### src/rtl/hazard_fwd_ctrl.sv
// Hazard and forwarding controller for the 5-stage core: EX/ID forward selects,
// load-use and branch stalls, and a fixed-latency divide stall sequencer.
//
// state    | meaning
// ---------+----------------------------------------------------------
// IDLE     | no divide in flight; div_start launches one
// DIV_BUSY | divide held in EX; stalls while cnt!=0, done when cnt==0
module hazard_fwd_ctrl #(
    parameter int AW         = 5,
    parameter int DIV_CYCLES = 32,
    parameter int CNT_W      = 6
) (
    input  logic          clk,
    input  logic          resetn,
    input  logic [AW-1:0] id_rs,
    input  logic [AW-1:0] id_rt,
    input  logic          id_branch,
    input  logic [AW-1:0] ex_rs,
    input  logic [AW-1:0] ex_rt,
    input  logic [AW-1:0] ex_wreg,
    input  logic          ex_regwrite,
    input  logic          ex_memtoreg,
    input  logic [AW-1:0] mem_wreg,
    input  logic          mem_regwrite,
    input  logic          mem_memtoreg,
    input  logic [AW-1:0] wb_wreg,
    input  logic          wb_regwrite,
    input  logic          div_start,
    input  logic          exc_flush,
    output logic [1:0]    fwd_ae,
    output logic [1:0]    fwd_be,
    output logic          fwd_ad,
    output logic          fwd_bd,
    output logic          stall_f,
    output logic          stall_d,
    output logic          stall_e,
    output logic          flush_e,
    output logic          flush_m,
    output logic          div_busy,
    output logic          div_done
);

    localparam logic [0:0] IDLE     = 1'b0;
    localparam logic [0:0] DIV_BUSY = 1'b1;

    localparam logic [1:0] FWD_RF  = 2'b00;
    localparam logic [1:0] FWD_WB  = 2'b01;
    localparam logic [1:0] FWD_MEM = 2'b10;

    localparam logic [AW-1:0]    REG_ZERO = '0;
    localparam logic [CNT_W-1:0] CNT_ZERO = '0;
    localparam logic [CNT_W-1:0] CNT_ONE  = CNT_W'(1);
    localparam logic [CNT_W-1:0] DIV_LOAD = CNT_W'(DIV_CYCLES - 1);

    logic [0:0]       state_q, state_d;
    logic [CNT_W-1:0] cnt_q, cnt_d;

    logic lwstall;
    logic brstall;
    logic divstall;
    logic cnt_zero;

    function automatic logic [1:0] fwd_sel(input logic [AW-1:0] src);
        logic [1:0] sel;
        sel = FWD_RF;
        if (src != REG_ZERO && mem_regwrite && mem_wreg == src)
            sel = FWD_MEM;
        else if (src != REG_ZERO && wb_regwrite && wb_wreg == src)
            sel = FWD_WB;
        return sel;
    endfunction

    always_comb begin
        fwd_ae = fwd_sel(ex_rs);
        fwd_be = fwd_sel(ex_rt);
        fwd_ad = (id_rs != REG_ZERO) && mem_regwrite && (mem_wreg == id_rs);
        fwd_bd = (id_rt != REG_ZERO) && mem_regwrite && (mem_wreg == id_rt);
    end

    always_comb begin
        lwstall = ex_memtoreg && (ex_wreg != REG_ZERO)
                  && ((ex_wreg == id_rs) || (ex_wreg == id_rt));
        brstall = id_branch
                  && ((ex_regwrite && (ex_wreg != REG_ZERO)
                       && ((ex_wreg == id_rs) || (ex_wreg == id_rt)))
                   || (mem_memtoreg && (mem_wreg != REG_ZERO)
                       && ((mem_wreg == id_rs) || (mem_wreg == id_rt))));
    end

    assign cnt_zero = (cnt_q == CNT_ZERO);
    assign divstall = ((state_q == IDLE) && div_start)
                      || ((state_q == DIV_BUSY) && !cnt_zero);

    // Divide stall freezes EX, so a concurrent load-use bubble must not be injected.
    always_comb begin
        stall_f = 1'b0;
        stall_d = 1'b0;
        stall_e = 1'b0;
        flush_e = 1'b0;
        flush_m = 1'b0;
        if (!exc_flush) begin
            stall_f = divstall | lwstall | brstall;
            stall_d = divstall | lwstall | brstall;
            stall_e = divstall;
            flush_m = divstall;
            flush_e = (lwstall | brstall) & ~divstall;
        end
    end

    always_comb begin
        state_d = state_q;
        cnt_d   = cnt_q;
        if (exc_flush) begin
            state_d = IDLE;
            cnt_d   = CNT_ZERO;
        end else begin
            case (state_q)
                IDLE: begin
                    if (div_start) begin
                        state_d = DIV_BUSY;
                        cnt_d   = DIV_LOAD;
                    end
                end
                DIV_BUSY: begin
                    if (cnt_zero) begin
                        state_d = IDLE;
                    end else begin
                        cnt_d = cnt_q - CNT_ONE;
                    end
                end
                default: begin
                    state_d = IDLE;
                    cnt_d   = CNT_ZERO;
                end
            endcase
        end
    end

    always_ff @(posedge clk or negedge resetn) begin
        if (!resetn) begin
            state_q <= IDLE;
            cnt_q   <= CNT_ZERO;
        end else begin
            state_q <= state_d;
            cnt_q   <= cnt_d;
        end
    end

    assign div_busy = (state_q == DIV_BUSY);
    assign div_done = (state_q == DIV_BUSY) && cnt_zero && !exc_flush;

endmodule
### config.mk
export PLATFORM = asap7
export DESIGN_NAME = hazard_fwd_ctrl
export DESIGN_NICKNAME = d
export VERILOG_FILES = /design/src/rtl/hazard_fwd_ctrl.sv
export SDC_FILE = /design/constraint.sdc
export NUM_CORES = 1
export LEC_CHECK = 0
export ABC_CLOCK_PERIOD_IN_PS = 350
export BUFFER_PORTS_ARGS = -buffer_cell BUFx2_ASAP7_75t_R
export CAP_MARGIN = 20
export CORE_MARGIN = 1
export CORE_UTILIZATION = 25
export CORNER = TC
export CTS_CLUSTER_DIAMETER = 20
export DETAILED_ROUTE_END_ITERATION = 8
export PLACE_DENSITY_LB_ADDON = 0.12
export SLEW_MARGIN = 20
export SYNTH_ARGS = -nofsm -noshare
export SYNTH_HDL_FRONTEND = slang
export SYNTH_SLANG_ARGS = --single-unit
### constraint.sdc
# times in ps, capacitances in fF
create_clock -name clk -period 350 [get_ports clk]
set_clock_uncertainty 5 [all_clocks]
set_input_delay 70 -clock clk [delete_from_list [all_inputs] [get_ports clk]]
set_output_delay 70 -clock clk [all_outputs]
set_load 5 [all_outputs]
### asap7_excerpts/config.mk
# Excerpt of asap7/config.mk
# The design's config.mk overrides what is set with ?=.
export DONT_USE_CELLS          = *x1p*_ASAP7* *xp*_ASAP7*
export DONT_USE_CELLS          += SDF* ICG*
export IO_PLACER_H             ?= M4
export IO_PLACER_V             ?= M5
export PLACE_DENSITY ?= 0.60
export MIN_ROUTING_LAYER       ?= M2
export MIN_CLK_ROUTING_LAYER   ?= M4
export MAX_ROUTING_LAYER       ?= M7
### asap7_excerpts/tech.lef
# Excerpt of asap7/lef/asap7_tech_1x_201209.lef
LAYER M1
  TYPE ROUTING ;
  DIRECTION VERTICAL ;
  PITCH 0.036 ;
  WIDTH 0.018 ;
END M1
LAYER M2
  TYPE ROUTING ;
  DIRECTION HORIZONTAL ;
  WIDTH 0.018 ;
  PITCH 0.045 0.036 ;
END M2
LAYER M3
  TYPE ROUTING ;
  DIRECTION VERTICAL ;
  PITCH 0.036 ;
  WIDTH 0.018 ;
END M3
LAYER M4
  TYPE ROUTING ;
  DIRECTION HORIZONTAL ;
  PITCH 0.048 ;
  WIDTH 0.024 ;
END M4
LAYER M5
  TYPE ROUTING ;
  DIRECTION VERTICAL ;
  PITCH 0.048 ;
  WIDTH 0.024 ;
END M5
LAYER M6
  TYPE ROUTING ;
  DIRECTION HORIZONTAL ;
  PITCH 0.064 ;
  WIDTH 0.032 ;
END M6
LAYER M7
  TYPE ROUTING ;
  DIRECTION VERTICAL ;
  PITCH 0.064 ;
  WIDTH 0.032 ;
  TYPE ROUTING ;
  DIRECTION VERTICAL ;
END M7
# Excerpt of asap7/lef/asap7sc7p5t_28_R_1x_220121a.lef
SITE asap7sc7p5t
  CLASS CORE ;
  SIZE 0.054 BY 0.270 ;
END asap7sc7p5t
### asap7_excerpts/setRC.tcl
# Excerpt of asap7/setRC.tcl
# Resistance in kohm and capacitance in fF, per um of wire. Final timing uses extracted values instead.
set_layer_rc -layer M2 -resistance 4.62311E-02 -capacitance 1.84542E-01
set_layer_rc -layer M3 -resistance 3.63251E-02 -capacitance 1.53955E-01
set_layer_rc -layer M4 -resistance 2.03083E-02 -capacitance 1.89434E-01
set_layer_rc -layer M5 -resistance 1.93005E-02 -capacitance 1.71593E-01
set_layer_rc -layer M6 -resistance 1.18619E-02 -capacitance 1.76146E-01
set_layer_rc -layer M7 -resistance 1.25311E-02 -capacitance 1.47030E-01
set_wire_rc -signal -resistance 3.23151E-02 -capacitance 1.73323E-01
set_wire_rc -clock -resistance 5.13971E-02 -capacitance 1.44549E-01
### asap7_excerpts/cells.lib
/* An excerpt, not the whole library; the values are those that the flow read. Cells: for some kinds
   of gate, the type with the most total area after synthesis (run 1). Some cells of the worst setup
   path after layout (run 1) are included. Delay tables are given for some arcs of that path. Units
   and nominal conditions, the same in each file, are given once. Other cells, attributes and tables
   are omitted. */
/* asap7/lib/NLDM/asap7sc7p5t_SEQ_RVT_TT_nldm_220123.lib */
library (asap7sc7p5t_SEQ_RVT_TT_nldm_220123) {
  delay_model : table_lookup;
  capacitive_load_unit (1,ff);
  leakage_power_unit : "1pW";
  time_unit : "1ps";
  voltage_unit : "1V";
  input_threshold_pct_fall : 50;
  input_threshold_pct_rise : 50;
  nom_temperature : 25;
  nom_voltage : 0.7;
  output_threshold_pct_fall : 50;
  output_threshold_pct_rise : 50;
  slew_lower_threshold_pct_fall : 10;
  slew_lower_threshold_pct_rise : 10;
  slew_upper_threshold_pct_fall : 90;
  slew_upper_threshold_pct_rise : 90;
  operating_conditions (PVT_0P7V_25C) {
    process : 1;
    temperature : 25;
    voltage : 0.7;
  }
  lu_table_template (delay_template_7x7) {
    variable_1 : input_net_transition;
    variable_2 : total_output_net_capacitance;
  }
  cell (DFFASRHQNx1_ASAP7_75t_R) {
    area : 0.37908;
    leakage_power () {
      value : 288.555;
    }
    pin (QN) {
      direction : output;
      function : "IQN";
      timing () {
        related_pin : "CLK";
        timing_sense : non_unate;
        timing_type : rising_edge;
        cell_fall (delay_template_7x7) {
          index_1 ("5, 10, 20, 40, 80, 160, 320");
          index_2 ("0.72, 1.44, 2.88, 5.76, 11.52, 23.04, 46.08");
          values ( \
            "52.3163, 58.133, 67.2161, 80.6453, 102.26, 141.037, 216.121", \
            "54.0278, 59.8579, 68.9454, 82.3745, 103.994, 142.767, 217.848", \
            "57.3852, 63.2169, 72.3062, 85.7377, 107.359, 146.133, 221.215", \
            "63.0432, 68.8819, 77.9739, 91.4094, 113.046, 151.79, 226.828", \
            "71.2421, 77.1001, 86.1947, 99.6339, 121.274, 160.028, 235.072", \
            "82.509, 88.3227, 97.4044, 110.844, 132.466, 171.227, 246.26", \
            "97.6352, 103.419, 112.47, 125.896, 147.549, 186.348, 261.403" \
          );
        }
      }
    }
    pin (CLK) {
      direction : input;
      capacitance : 0.462899;
    }
    pin (D) {
      direction : input;
      capacitance : 0.561679;
    }
    pin (RESETN) {
      direction : input;
      capacitance : 0.73979;
    }
    pin (SETN) {
      direction : input;
      capacitance : 1.07945;
    }
    ff (IQN,IQNN) {
      clear : "!SETN";
      clocked_on : "CLK";
      next_state : "!D";
      preset : "!RESETN";
    }
  }
}
/* asap7/lib/NLDM/asap7sc7p5t_SIMPLE_RVT_TT_nldm_211120.lib.gz */
library (asap7sc7p5t_SIMPLE_RVT_TT_nldm_211120) {
  lu_table_template (delay_template_7x7_x1) {
    variable_1 : input_net_transition;
    variable_2 : total_output_net_capacitance;
  }
  cell (AND3x4_ASAP7_75t_R) {
    area : 0.20412;
    pin (Y) {
      direction : output;
      function : "(A * B * C)";
      timing () {
        related_pin : "C";
        timing_sense : positive_unate;
        timing_type : combinational;
        cell_fall (delay_template_7x7_x1) {
          index_1 ("5, 10, 20, 40, 80, 160, 320");
          index_2 ("2.88, 5.76, 11.52, 23.04, 46.08, 92.16, 184.32");
          values ( \
            "27.4909, 31.0046, 36.7502, 46.8825, 66.051, 103.862, 179.192", \
            "29.1623, 32.6769, 38.4509, 48.5682, 67.7439, 105.558, 180.887", \
            "32.6941, 36.2217, 41.9898, 52.1291, 71.3135, 109.141, 184.468", \
            "40.268, 43.7682, 49.546, 59.6622, 78.8475, 116.656, 191.98", \
            "52.85, 56.5918, 62.5002, 72.6005, 91.7788, 129.599, 205.006", \
            "70.6134, 74.7353, 81.067, 91.5532, 110.905, 148.705, 224.03", \
            "95.9555, 100.698, 107.679, 118.817, 138.36, 176.095, 251.622" \
          );
        }
      }
    }
    pin (A) {
      direction : input;
      capacitance : 0.994911;
    }
    pin (B) {
      direction : input;
      capacitance : 0.952843;
    }
    pin (C) {
      direction : input;
      capacitance : 0.984791;
    }
  }
  cell (OR2x2_ASAP7_75t_R) {
    area : 0.08748;
    pin (Y) {
      direction : output;
      function : "(A) + (B)";
      timing () {
        related_pin : "A";
        timing_sense : positive_unate;
        timing_type : combinational;
        cell_fall (delay_template_7x7_x1) {
          index_1 ("5, 10, 20, 40, 80, 160, 320");
          index_2 ("1.44, 2.88, 5.76, 11.52, 23.04, 46.08, 92.16");
          values ( \
            "23.2918, 26.7255, 32.4017, 42.4112, 61.4513, 99.0137, 173.956", \
            "24.6665, 28.09, 33.7801, 43.8243, 62.8844, 100.444, 175.38", \
            "27.2694, 30.695, 36.3814, 46.4346, 65.4767, 103.042, 177.969", \
            "31.9169, 35.3714, 41.1203, 51.1075, 70.1353, 107.706, 182.579", \
            "38.7276, 42.3863, 48.3044, 58.5858, 77.6791, 115.239, 190.132", \
            "48.0485, 51.9842, 58.2556, 68.774, 88.0652, 125.72, 200.74", \
            "60.8858, 65.2665, 72.0401, 82.9915, 102.564, 140.017, 214.952" \
          );
        }
      }
    }
    pin (A) {
      direction : input;
      capacitance : 0.506717;
    }
    pin (B) {
      direction : input;
      capacitance : 0.520764;
    }
  }
  cell (OR5x1_ASAP7_75t_R) {
    area : 0.11664;
    leakage_power () {
      value : 76.8221;
    }
    pin (Y) {
      direction : output;
      function : "(A) + (B) + (C) + (D) + (E)";
    }
    pin (A) {
      direction : input;
      capacitance : 0.516661;
    }
    pin (B) {
      direction : input;
      capacitance : 0.469667;
    }
    pin (C) {
      direction : input;
      capacitance : 0.468006;
    }
    pin (D) {
      direction : input;
      capacitance : 0.468636;
    }
    pin (E) {
      direction : input;
      capacitance : 0.505944;
    }
  }
  cell (XNOR2x2_ASAP7_75t_R) {
    area : 0.16038;
    leakage_power () {
      value : 236.537;
    }
    pin (Y) {
      direction : output;
      function : "(A * B) + (!A * !B)";
    }
    pin (A) {
      direction : input;
      capacitance : 0.972655;
    }
    pin (B) {
      direction : input;
      capacitance : 0.940348;
    }
  }
}
Use of the excerpt's cells after synthesis (run 1)
{ "synth_cells_by_type": {"columns": ["cell_type", "count", "area_um2"], "rows": [
  ["XNOR2x2", 40, 6.415],
  ["DFFASRHQNx1", 7, 2.654],
  ["OR5x1", 6, 0.700],
  ["AND3x4", 1, 0.204],
  ["OR2x2", 1, 0.087],
  ["other types (23)", 57, 6.255],
  ["total", 112, 16.315]
]} }

Worst setup path after layout (run 1), arc by arc
With extracted wires. A load is pins plus wire; the timer also models wire resistance, so a delay can differ from the table's value at that load.
{ "layout_launch": {"path_kind": "flip-flop to output port", "launch_clock_arrival_ps": 37.1} }
{ "layout_path_arcs": {"columns": ["cell_type", "arc", "edges", "wire_delay_in_ps", "input_slew_ps", "fanout", "load_cap_fF", "cell_delay_ps"], "rows": [
  ["DFFASRHQNx1", "CLK->QN", "rise->fall", 0.0, 16.0, 3, 2.49, 68.3],
  ["AND5x2", "B->Y", "fall->fall", 0.4, 36.1, 3, 3.05, 36.9],
  ["AND3x4", "C->Y", "fall->fall", 0.3, 16.5, 3, 2.53, 30.9],
  ["OR2x2", "A->Y", "fall->fall", 0.3, 11.5, 3, 2.39, 27.2],
  ["OA211x2", "B->Y", "fall->fall", 0.1, 14.6, 1, 0.63, 36.1],
  ["BUFx2", "A->Y", "fall->fall", 0.1, 12.7, 1, 5.17, 28.0]
]} }
{ "layout_capture": {"arrival_ps": 266.4, "required_ps": 275.0, "path_slack_ps": 8.6} }

==> impl_metrics.env, run 1 <==
export IMPL_fp_dieW_um=10.1
export IMPL_relSlewSlack_pct=85.6
export IMPL_period_share_pct=97.6
export IMPL_place_hpwl_um=368
export IMPL_period_needed_ps=341
export IMPL_drc=0
export IMPL_vias=1366
export IMPL_htreeDepth=1
export IMPL_synthDistinctLibCells=28
export IMPL_place_inst=235
export IMPL_layout_commonest_cell="BUFx2"
export IMPL_powerDensity_nw_per_um2=4890
export IMPL_gp_congestion=0.528
export IMPL_wl_um=404
export IMPL_dp_slack_ps=19.3
export IMPL_timing_setup_tns_ps=0
export IMPL_ys_seq_elements=7
export IMPL_worst_slew_pin_slew_ps=45.9
export IMPL_grt_pass1_wl_um=616
export IMPL_num_rows=29
export IMPL_synth_warnings=1
export IMPL_syn_area_per_cell_um2=0.146
export IMPL_regToRegSetupSlack_ps=117
export IMPL_via_per_inst=5.62
export IMPL_hold_violations=0
export IMPL_place_area_um2=22.6
export IMPL_cts_tree="done"
export IMPL_max_cap_violations=0
export IMPL_cp_arrival_ps=266
export IMPL_power_leakage_nw=16.7
export IMPL_syn_area_um2=16.3
export IMPL_grt_start_max_net_pins=9
export IMPL_cts_buffers=3
export IMPL_slew_violations=0
export IMPL_ant_nets=0
export IMPL_num_io_pins=58
export IMPL_cts_buffer_depth=2
export IMPL_die_y_um=10.1
export IMPL_hold_buffers=0
export IMPL_clock_sinks=7
export IMPL_synth_ff_type="DFFASRHQNx1"
export IMPL_drive_above_1_share_pct=68.1
export IMPL_async_flop_share_pct=100
export IMPL_fin_area_um2=23.3
export IMPL_fin_nets=231
export IMPL_r2r_end="cnt_q[1]$_DFFE_PN0P_"
export IMPL_p_total_mw=0.114
export IMPL_critPathLaunchType="flip-flop"
export IMPL_cts_root_buf="BUFx2"
export IMPL_n_fill_cell=332
export IMPL_setup_violations=0
export IMPL_timing_fmax_mhz=2930
export IMPL_timing_hold_ws_ps=22.2
export IMPL_reg2reg_depth=5
export IMPL_ys_seq_area_share_pct=16.3
export IMPL_drt_iter0_markers=12
export IMPL_end_kind="output port"
export IMPL_cp_max_fo=3
export IMPL_critical_path_class="flip-flop to output port"
export IMPL_coreArea_um2=63.0
export IMPL_start_util_pct=25.9
export IMPL_firstDrtPassIters=2
export IMPL_required_ps=275
export IMPL_vdd_drop_max_v=0.000772
export IMPL_synthToLayoutAreaGrowth_pct=42.6
export IMPL_path_clk_slew_ps=16
export IMPL_outcome="complete, no violations"
export IMPL_rr_startpoint="cnt_q[2]$_DFFE_PN0P_"
export IMPL_stdcell_count=243
export IMPL_wl_per_cell_um=1.66
export IMPL_first_global_vias=1469
export IMPL_hold_class="input port to async pin"
export IMPL_final_cell_mix="BUFx2, XNOR2x2, BUFx3"
export IMPL_setup_slack_ps=8.57
export IMPL_insertion_delay_ps=37
export IMPL_syn_inst=112
export IMPL_track_usage_pct=4.83
export IMPL_fin_util_pct=36.9
export IMPL_diodes=0
export IMPL_portBuffers=57
export IMPL_rsz0062_at_grt="false"
export IMPL_gr_total_overflow=0
export IMPL_dieArea_um2=102
## Yosys cell counts, types with 2 or more instances
library cell  count  share of area (%)
AND3x1            6                3.2
AND4x1            6                3.8
AND5x1            4                2.9
AND5x2            2                3.6
AO21x1            2                1.1
AOI221x1          2                2.5
BUFx2             2               0.89
DFFASRHQNx1       7                 16
INVx1             6                1.6
NAND2x1           4                2.1
NOR2x1            4                2.1
OA211x2           5                3.6
OA21x2            2                1.3
OR3x1             2                1.1
OR5x1             6                4.3
XNOR2x2          40                 39
## where the power goes
group          switching, mW  internal, mW
Sequential           0.00231        0.0207
Clock                0.00915        0.0115
Combinational         0.0301        0.0400
Total                 0.0416        0.0721
## kinds of logic after synthesis
| group | count (synthesis) | share of synthesized area, % |
|---|---|---|
| flops | 7 | 16.3 |
| xor+xnor | 41 | 40.3 |
| other cells | 1 | 0.268 |
| buf+inv | 9 | 2.86 |
| simple gates | 39 | 28.1 |
| compound gates | 15 | 12.2 |
## registers in the layout, summed over array words and instances (netlist names)
register,count
cnt_q,6
div_busy,1
## worst max path at each step
stage,start,slack (ps),end,cells past startpoint
2_1_floorplan,cnt_q[0]$_DFFE_PN0P_,29,stall_f,5
3_3_place_gp,mem_wreg[4],21,stall_d,6
3_5_place_dp,mem_wreg[4],19,stall_d,6
4_1_cts,cnt_q[2]$_DFFE_PN0P_,1,flush_e,5
5_1_grt,cnt_q[2]$_DFFE_PN0P_,1,flush_e,5
6_report,cnt_q[2]$_DFFE_PN0P_,9,flush_e,5
## area by class of cell
| class | instances | area, um^2 | share of cell area [%] |
|---|---|---|---|
| Inverter | 7 | 0.321 | 1.38 |
| Sequential cell | 7 | 2.65 | 11.4 |
| Tap cell | 58 | 1.69 | 7.27 |
| Multi-Input combinational cell | 95 | 13.2 | 56.5 |
| Tie cell | 7 | 0.306 | 1.32 |
| Timing Repair Buffer | 65 | 4.86 | 20.9 |
| Clock buffer | 4 | 0.292 | 1.25 |
## critical path, stage by stage, from the launching register on
cell	delay (ps)
DFFASRHQNx1	68
AND5x2	37
AND3x4	31
OR2x2	27
OA211x2	36
BUFx2	28
## metal layers
| layer | global-route usage (%) | up-vias | wire length, um |
|---|---|---|---|
| M1 | - | 549 | - |
| M2 | 8.07 | 702 | 128 |
| M3 | 10.6 | 75 | 208 |
| M4 | 1.87 | 38 | 31 |
| M5 | 2.92 | 2 | 35 |
| M6 | 0 | 0 | 0 |
| M7 | 0 | - | 0 |
## what timing repair did
item / 4_1_cts / 5_1_grt
endpoints found under the setup margin: 1 / 1
gates resized for setup: 0 / 0
setup buffers: 2 / 2
pin swaps: 0 / 1
Note: power is estimated with default switching activity, not from simulation.
==> run 2, diff against run 1 <==
--- a/config.mk
+++ b/config.mk
@@ -13,7 +13,6 @@
 export CORNER = TC
 export CTS_CLUSTER_DIAMETER = 20
 export DETAILED_ROUTE_END_ITERATION = 8
-export PLACE_DENSITY_LB_ADDON = 0.12
 export SLEW_MARGIN = 20
 export SYNTH_ARGS = -nofsm -noshare
 export SYNTH_HDL_FRONTEND = slang
==> run 2 against run 1 <==
Against the previous run: via count decreased by 1.2%; sequential share of layout area decreased by 0.11 points; core utilization increased by 0.37 points; sequential power about the same; die area unchanged; register-to-register slack improved by 3 ps; non-clock buffer count increased by 1; wire length decreased by 4.7%.
==> impl_metrics.env, run 2 (same netlist as run 1, synthesis figures left out) <==
export IMPL_outcome="complete, no violations"
export IMPL_relSlewSlack_pct=85.7
export IMPL_max_stage_delay_ps=73
export IMPL_insertion_delay_ps=38
export IMPL_fin_area_um2=23.5
export IMPL_gp_congestion=0.518
export IMPL_worst_slew_pin_slew_ps=45.8
export IMPL_place_area_um2=22.5
export IMPL_period_needed_ps=343
export IMPL_n_fill_cell=348
export IMPL_end_kind="output port"
export IMPL_coreArea_um2=63.0
export IMPL_place_hpwl_um=336
export IMPL_firstDrtPassIters=2
export IMPL_rsz0062_at_grt="false"
export IMPL_regToRegSetupSlack_ps=120
export IMPL_final_cell_mix="BUFx2, XNOR2x2, BUFx3"
export IMPL_wl_per_cell_um=1.58
export IMPL_synthToLayoutAreaGrowth_pct=44.1
export IMPL_timing_hold_ws_ps=20.5
export IMPL_grt_pass1_wl_um=621
export IMPL_setup_violations=0
export IMPL_max_cap_violations=0
export IMPL_num_rows=29
export IMPL_largest_register_ffs=6
export IMPL_cpLargestDelayFamily="simple AND/OR/NAND/NOR gates"
export IMPL_hold_class="input port to async pin"
export IMPL_first_global_vias=1410
export IMPL_fin_nets=232
export IMPL_cts_buffers=3
export IMPL_top_register="cnt_q"
export IMPL_vias=1350
export IMPL_fp_dieW_um=10.1
export IMPL_diodes=0
export IMPL_cp_arrival_ps=268
export IMPL_fin_util_pct=37.3
export IMPL_gr_total_overflow=0
export IMPL_grt_start_max_net_pins=8
export IMPL_die_y_um=10.1
export IMPL_start_util_pct=25.9
export IMPL_clock_sinks=7
export IMPL_dieArea_um2=102
export IMPL_num_io_pins=58
export IMPL_critPathLaunchType="flip-flop"
export IMPL_ant_nets=0
export IMPL_drc=0
export IMPL_cts_tree="done"
export IMPL_crit_chain="AND5x2, AND3x4, OR2x2, OA211x2, BUFx3"
export IMPL_slew_violations=0
export IMPL_drive_above_1_share_pct=68.3
export IMPL_drt_iter0_markers=17
export IMPL_critical_path_class="flip-flop to output port"
export IMPL_cp_slowest_cell="DFFASRHQNx1"
export IMPL_vdd_drop_max_v=0.00121
export IMPL_worst_path_buf_inv=1
export IMPL_htreeDepth=1
export IMPL_required_ps=275
export IMPL_path_clk_slew_ps=17
export IMPL_track_usage_pct=4.73
export IMPL_cts_root_buf="BUFx2"
export IMPL_cts_buffer_depth=2
export IMPL_period_share_pct=97.9
export IMPL_dp_slack_ps=21.3
export IMPL_hold_violations=0
export IMPL_timing_fmax_mhz=2920
export IMPL_via_per_inst=5.53
export IMPL_power_leakage_nw=17.2
export IMPL_portBuffers=57
export IMPL_layout_commonest_cell="BUFx2"
export IMPL_wl_um=385
export IMPL_timing_setup_tns_ps=0
export IMPL_setup_slack_ps=7.43
export IMPL_cp_max_fo=5
export IMPL_powerDensity_nw_per_um2=5250
-- run 2: cell count changes in the layout (fill, tap and decap cells not counted) --
cell,previous run,this run
BUFx2,61,59
BUFx3,8,10
BUFx10,0,1
-- run 2: path summary, 6_finish.rpt --
kind                                 startpoint                    to  cells past startpoint
setup / recovery           cnt_q[2]$_DFFE_PN0P_               flush_e                      5
hold / removal                           resetn    div_busy$_DFF_PN0_                      1
setup reg to reg           cnt_q[2]$_DFFE_PN0P_  cnt_q[1]$_DFFE_PN0P_                      5
hold reg to reg            cnt_q[4]$_DFFE_PN0P_  cnt_q[4]$_DFFE_PN0P_                      2
max in group asynchronous                resetn  cnt_q[3]$_DFFE_PN0P_                      1
min in group clk                      exc_flush  cnt_q[2]$_DFFE_PN0P_                      2
-- run 2: repair_timing --
| item | 4_1_cts | 5_1_grt |
|---|---|---|
| endpoints found under the setup margin | 1 | 1 |
| hold buffers | 0 | 0 |
| setup buffers | 3 | 3 |
| resized for setup | 1 | 0 |
| pin swaps | 1 | 0 |
-- run 2: metal layers --
| layer | global-route usage, % | wire length, um | vias to the layer above |
|---|---|---|---|
| M1 | - | - | 551 |
| M2 | 9.31 | 133 | 683 |
| M3 | 9.01 | 175 | 90 |
| M4 | 3.24 | 52 | 26 |
| M5 | 1.61 | 24 | 0 |
| M6 | 0 | 0 | 0 |
| M7 | 0 | 0 | - |
-- run 2: worst register-to-register path, stage by stage, from the launching register on --
cell and delay, ps:
DFFASRHQNx1 71, AND5x2 43, AND3x4 33, BUFx3 22
NOR3x2 16, AO32x1 36
-- run 2: cell type report --
class                   count  area (um^2)  share of cell area, %
multi-input cells          95         13.2                   56.0
flip-flops and latches      7         2.65                   11.3
tie cells                   7        0.306                   1.30
repair buffers             66         4.96                   21.1
inverters                   7        0.321                   1.36
well taps                  58         1.69                   7.20
clock buffers               4        0.423                   1.80
-- run 2: per-stage QoR --
stage / cells / power, mW
CTS: 241 / 0.123
global route: 244 / 0.128
detailed placement: 234 / 0.0906
global placement: 234 / 0.0903
floorplan: 118 / 0.0688
finish: 244 / 0.123
-- run 2: power breakdown --
part	switching (mW)	internal [mW]
Combinational	0.0298	0.0403
Sequential	0.00227	0.0207
Clock	0.00979	0.0206
==> run 3, diff against run 2 <==
--- a/config.mk
+++ b/config.mk
@@ -5,13 +5,14 @@
 export SDC_FILE = /design/constraint.sdc
 export NUM_CORES = 1
 export LEC_CHECK = 0
+export ABC_AREA = 1
 export ABC_CLOCK_PERIOD_IN_PS = 350
 export BUFFER_PORTS_ARGS = -buffer_cell BUFx2_ASAP7_75t_R
 export CAP_MARGIN = 20
 export CORE_MARGIN = 1
 export CORE_UTILIZATION = 25
 export CORNER = TC
-export CTS_CLUSTER_DIAMETER = 20
+export CTS_CLUSTER_DIAMETER = 40
 export DETAILED_ROUTE_END_ITERATION = 8
 export SLEW_MARGIN = 20
 export SYNTH_ARGS = -nofsm -noshare
==> run 3 against run 2 <==
Against the previous run: cell count rose by 17%; wire length is 3.6% higher; via count is 12% higher; critical path depth grew 2; setup slack got worse by 1.1 ps; core utilization shrank 1.5 points; worst hold slack better by 1.1 ps; cell area up 9.5%; critical path type unchanged; critical endpoint is now stall_f; largest cell class unchanged.
==> impl_metrics.env, run 3 <==
export IMPL_n_fill_cell=395
export IMPL_synth_warnings=1
export IMPL_crit_end="stall_f"
export IMPL_vdd_drop_max_v=0.00144
export IMPL_powerDensity_nw_per_um2=4810
export IMPL_cts_buffer_depth=2
export IMPL_async_flop_share_pct=100
export IMPL_power_leakage_nw=18.2
export IMPL_gp_congestion=0.507
export IMPL_syn_area_per_cell_um2=0.124
export IMPL_period_needed_ps=344
export IMPL_r2r_end="cnt_q[3]$_DFFE_PN0P_"
export IMPL_timing_hold_ws_ps=21.5
export IMPL_required_ps=275
export IMPL_dieArea_um2=114
export IMPL_syn_inst=151
export IMPL_track_usage_pct=4.26
export IMPL_reg2reg_depth=8
export IMPL_wl_m3_um=172
export IMPL_htreeDepth=1
export IMPL_largest_register_ffs=6
export IMPL_synthTopCellsByArea="XOR2x2, DFFASRHQNx1, NOR2x1"
export IMPL_slew_violations=0
export IMPL_ys_seq_area_share_pct=14.2
export IMPL_cts_buffers=3
export IMPL_layout_commonest_cell="BUFx2"
export IMPL_stdcell_count=285
export IMPL_synth_common_cells="XOR2x2, NOR2x1, INVx1, XNOR2x2"
export IMPL_regToRegSetupSlack_ps=96
export IMPL_cp_arrival_ps=269
export IMPL_grt_start_max_net_pins=8
export IMPL_diodes=0
export IMPL_rr_startpoint="cnt_q[1]$_DFFE_PN0P_"
export IMPL_via_per_inst=5.30
export IMPL_drc=0
export IMPL_hold_buffers=0
export IMPL_ant_nets=0
export IMPL_dp_slack_ps=25.0
export IMPL_synth_most_common_cell="XOR2x2"
export IMPL_synth_top_cell_area_share_pct=21.4
export IMPL_crit_start="cnt_q[1]$_DFFE_PN0P_"
export IMPL_critPathLaunchType="flip-flop"
export IMPL_place_hpwl_um=366
export IMPL_gr_total_overflow=0
export IMPL_coreArea_um2=71.9
export IMPL_final_cell_mix="BUFx2, XOR2x2, NOR2x1"
export IMPL_synth_ff_type="DFFASRHQNx1"
export IMPL_fin_nets=269
export IMPL_relSlewSlack_pct=82.9
export IMPL_place_inst=278
export IMPL_timing_setup_tns_ps=0
export IMPL_drt_iter0_markers=2
export IMPL_worst_slew_pin_slew_ps=54.8
export IMPL_grt_pass1_wl_um=628
export IMPL_first_global_vias=1516
export IMPL_outcome="complete, no violations"
export IMPL_fin_util_pct=35.8
export IMPL_cts_tree="done"
export IMPL_period_share_pct=98.2
export IMPL_fp_dieW_um=10.7
export IMPL_drive_above_1_share_pct=53.4
export IMPL_route_m4_wl_um=39
export IMPL_post_cts_resized=0
export IMPL_num_rows=31
export IMPL_synthDistinctLibCells=25
export IMPL_timing_fmax_mhz=2910
export IMPL_setup_slack_ps=6.29
export IMPL_critical_path_class="flip-flop to output port"
export IMPL_wl_m2_um=156
export IMPL_top_register="cnt_q"
export IMPL_hold_violations=0
export IMPL_ys_seq_elements=7
export IMPL_max_cap_violations=0
export IMPL_routed_top_layer="M5"
export IMPL_insertion_delay_ps=38
export IMPL_vias=1510
export IMPL_num_io_pins=58
export IMPL_setup_violations=0
export IMPL_syn_area_um2=18.7
export IMPL_wl_um=399
export IMPL_synthToLayoutAreaGrowth_pct=37.4
export IMPL_cp_max_fo=4
export IMPL_synth_area_leader_cell="XOR2x2"
export IMPL_portBuffers=57
export IMPL_path_clk_slew_ps=16
export IMPL_die_y_um=10.7
export IMPL_hold_class="input port to async pin"
export IMPL_firstDrtPassIters=2
export IMPL_clock_sinks=7
export IMPL_cts_root_buf="BUFx2"
export IMPL_end_kind="output port"
export IMPL_start_util_pct=26.1
export IMPL_wl_per_cell_um=1.40
-- run 3: worst min-delay path by stage --
stage	start	end
2_1_floorplan	resetn	cnt_q[0]$_DFFE_PN0P_
3_3_place_gp	cnt_q[5]$_DFFE_PN0P_	cnt_q[5]$_DFFE_PN0P_
4_1_cts	resetn	cnt_q[5]$_DFFE_PN0P_
3_5_place_dp	cnt_q[5]$_DFFE_PN0P_	cnt_q[5]$_DFFE_PN0P_
5_1_grt	resetn	cnt_q[2]$_DFFE_PN0P_
6_report	resetn	cnt_q[2]$_DFFE_PN0P_
-- run 3: kinds of logic (layout without fill, tap and decap cells) --
kind of cell              Yosys count  after routing  synth area share [%]
AOI/OAI and AO/OA                  17             17                  10.0
DFF                                 7              7                  14.2
other                               1              7                 0.233
and+or+nand+nor                    71             71                  39.1
xor gates and xnor gates           37             37                  31.7
buffers and inverters              18             84                  4.75
-- run 3: layout make-up --
type	count	area (um^2)	area share (%)
clock buffer	4	0.292	1.13
timing repair buffer	65	4.86	18.9
inverter	15	0.671	2.61
tap	62	1.81	7.03
sequential	7	2.65	10.3
tie	7	0.306	1.19
multi-input combinational	125	15.1	58.9
-- run 3: worst max-delay path, stage by stage (launching register included) --
cell	delay (ps)
DFFASRHQNx1	67
AND2x4	29
AND3x4	26
NAND2x2	12
OAI21x1	24
BUFx3	27
AOI21x1	12
BUFx2	30
-- run 3: metal layers --
metal  up-vias  track usage [%]
M1         630                -
M7           -                0
M6           0                0
M3          74             8.05
M4          35             2.42
M2         771             9.00
M5           0             1.43
-- run 3: report_power, final --
group	switching (mW)	leakage, nW	internal (mW)
Combinational	0.0377	16.8	0.0409
Sequential	0.00341	1.14	0.0209
Clock	0.00925	0.273	0.0115
Total	0.0504	18.2	0.0733
-- run 3: repair_timing --
item | in CTS | in global routing
hold endpoints to repair | 0 | 0
pin swaps | 1 | 2
setup endpoints to repair | 1 | 1
setup buffers | 1 | 2
-- run 3: through the flow --
step           power, mW  cell area (um^2)
2_1_floorplan     0.0798              19.0
3_3_place_gp       0.102              25.2
3_5_place_dp       0.102              25.2
4_1_cts            0.123              25.6
5_1_grt            0.129              25.7
6_report           0.124              25.7
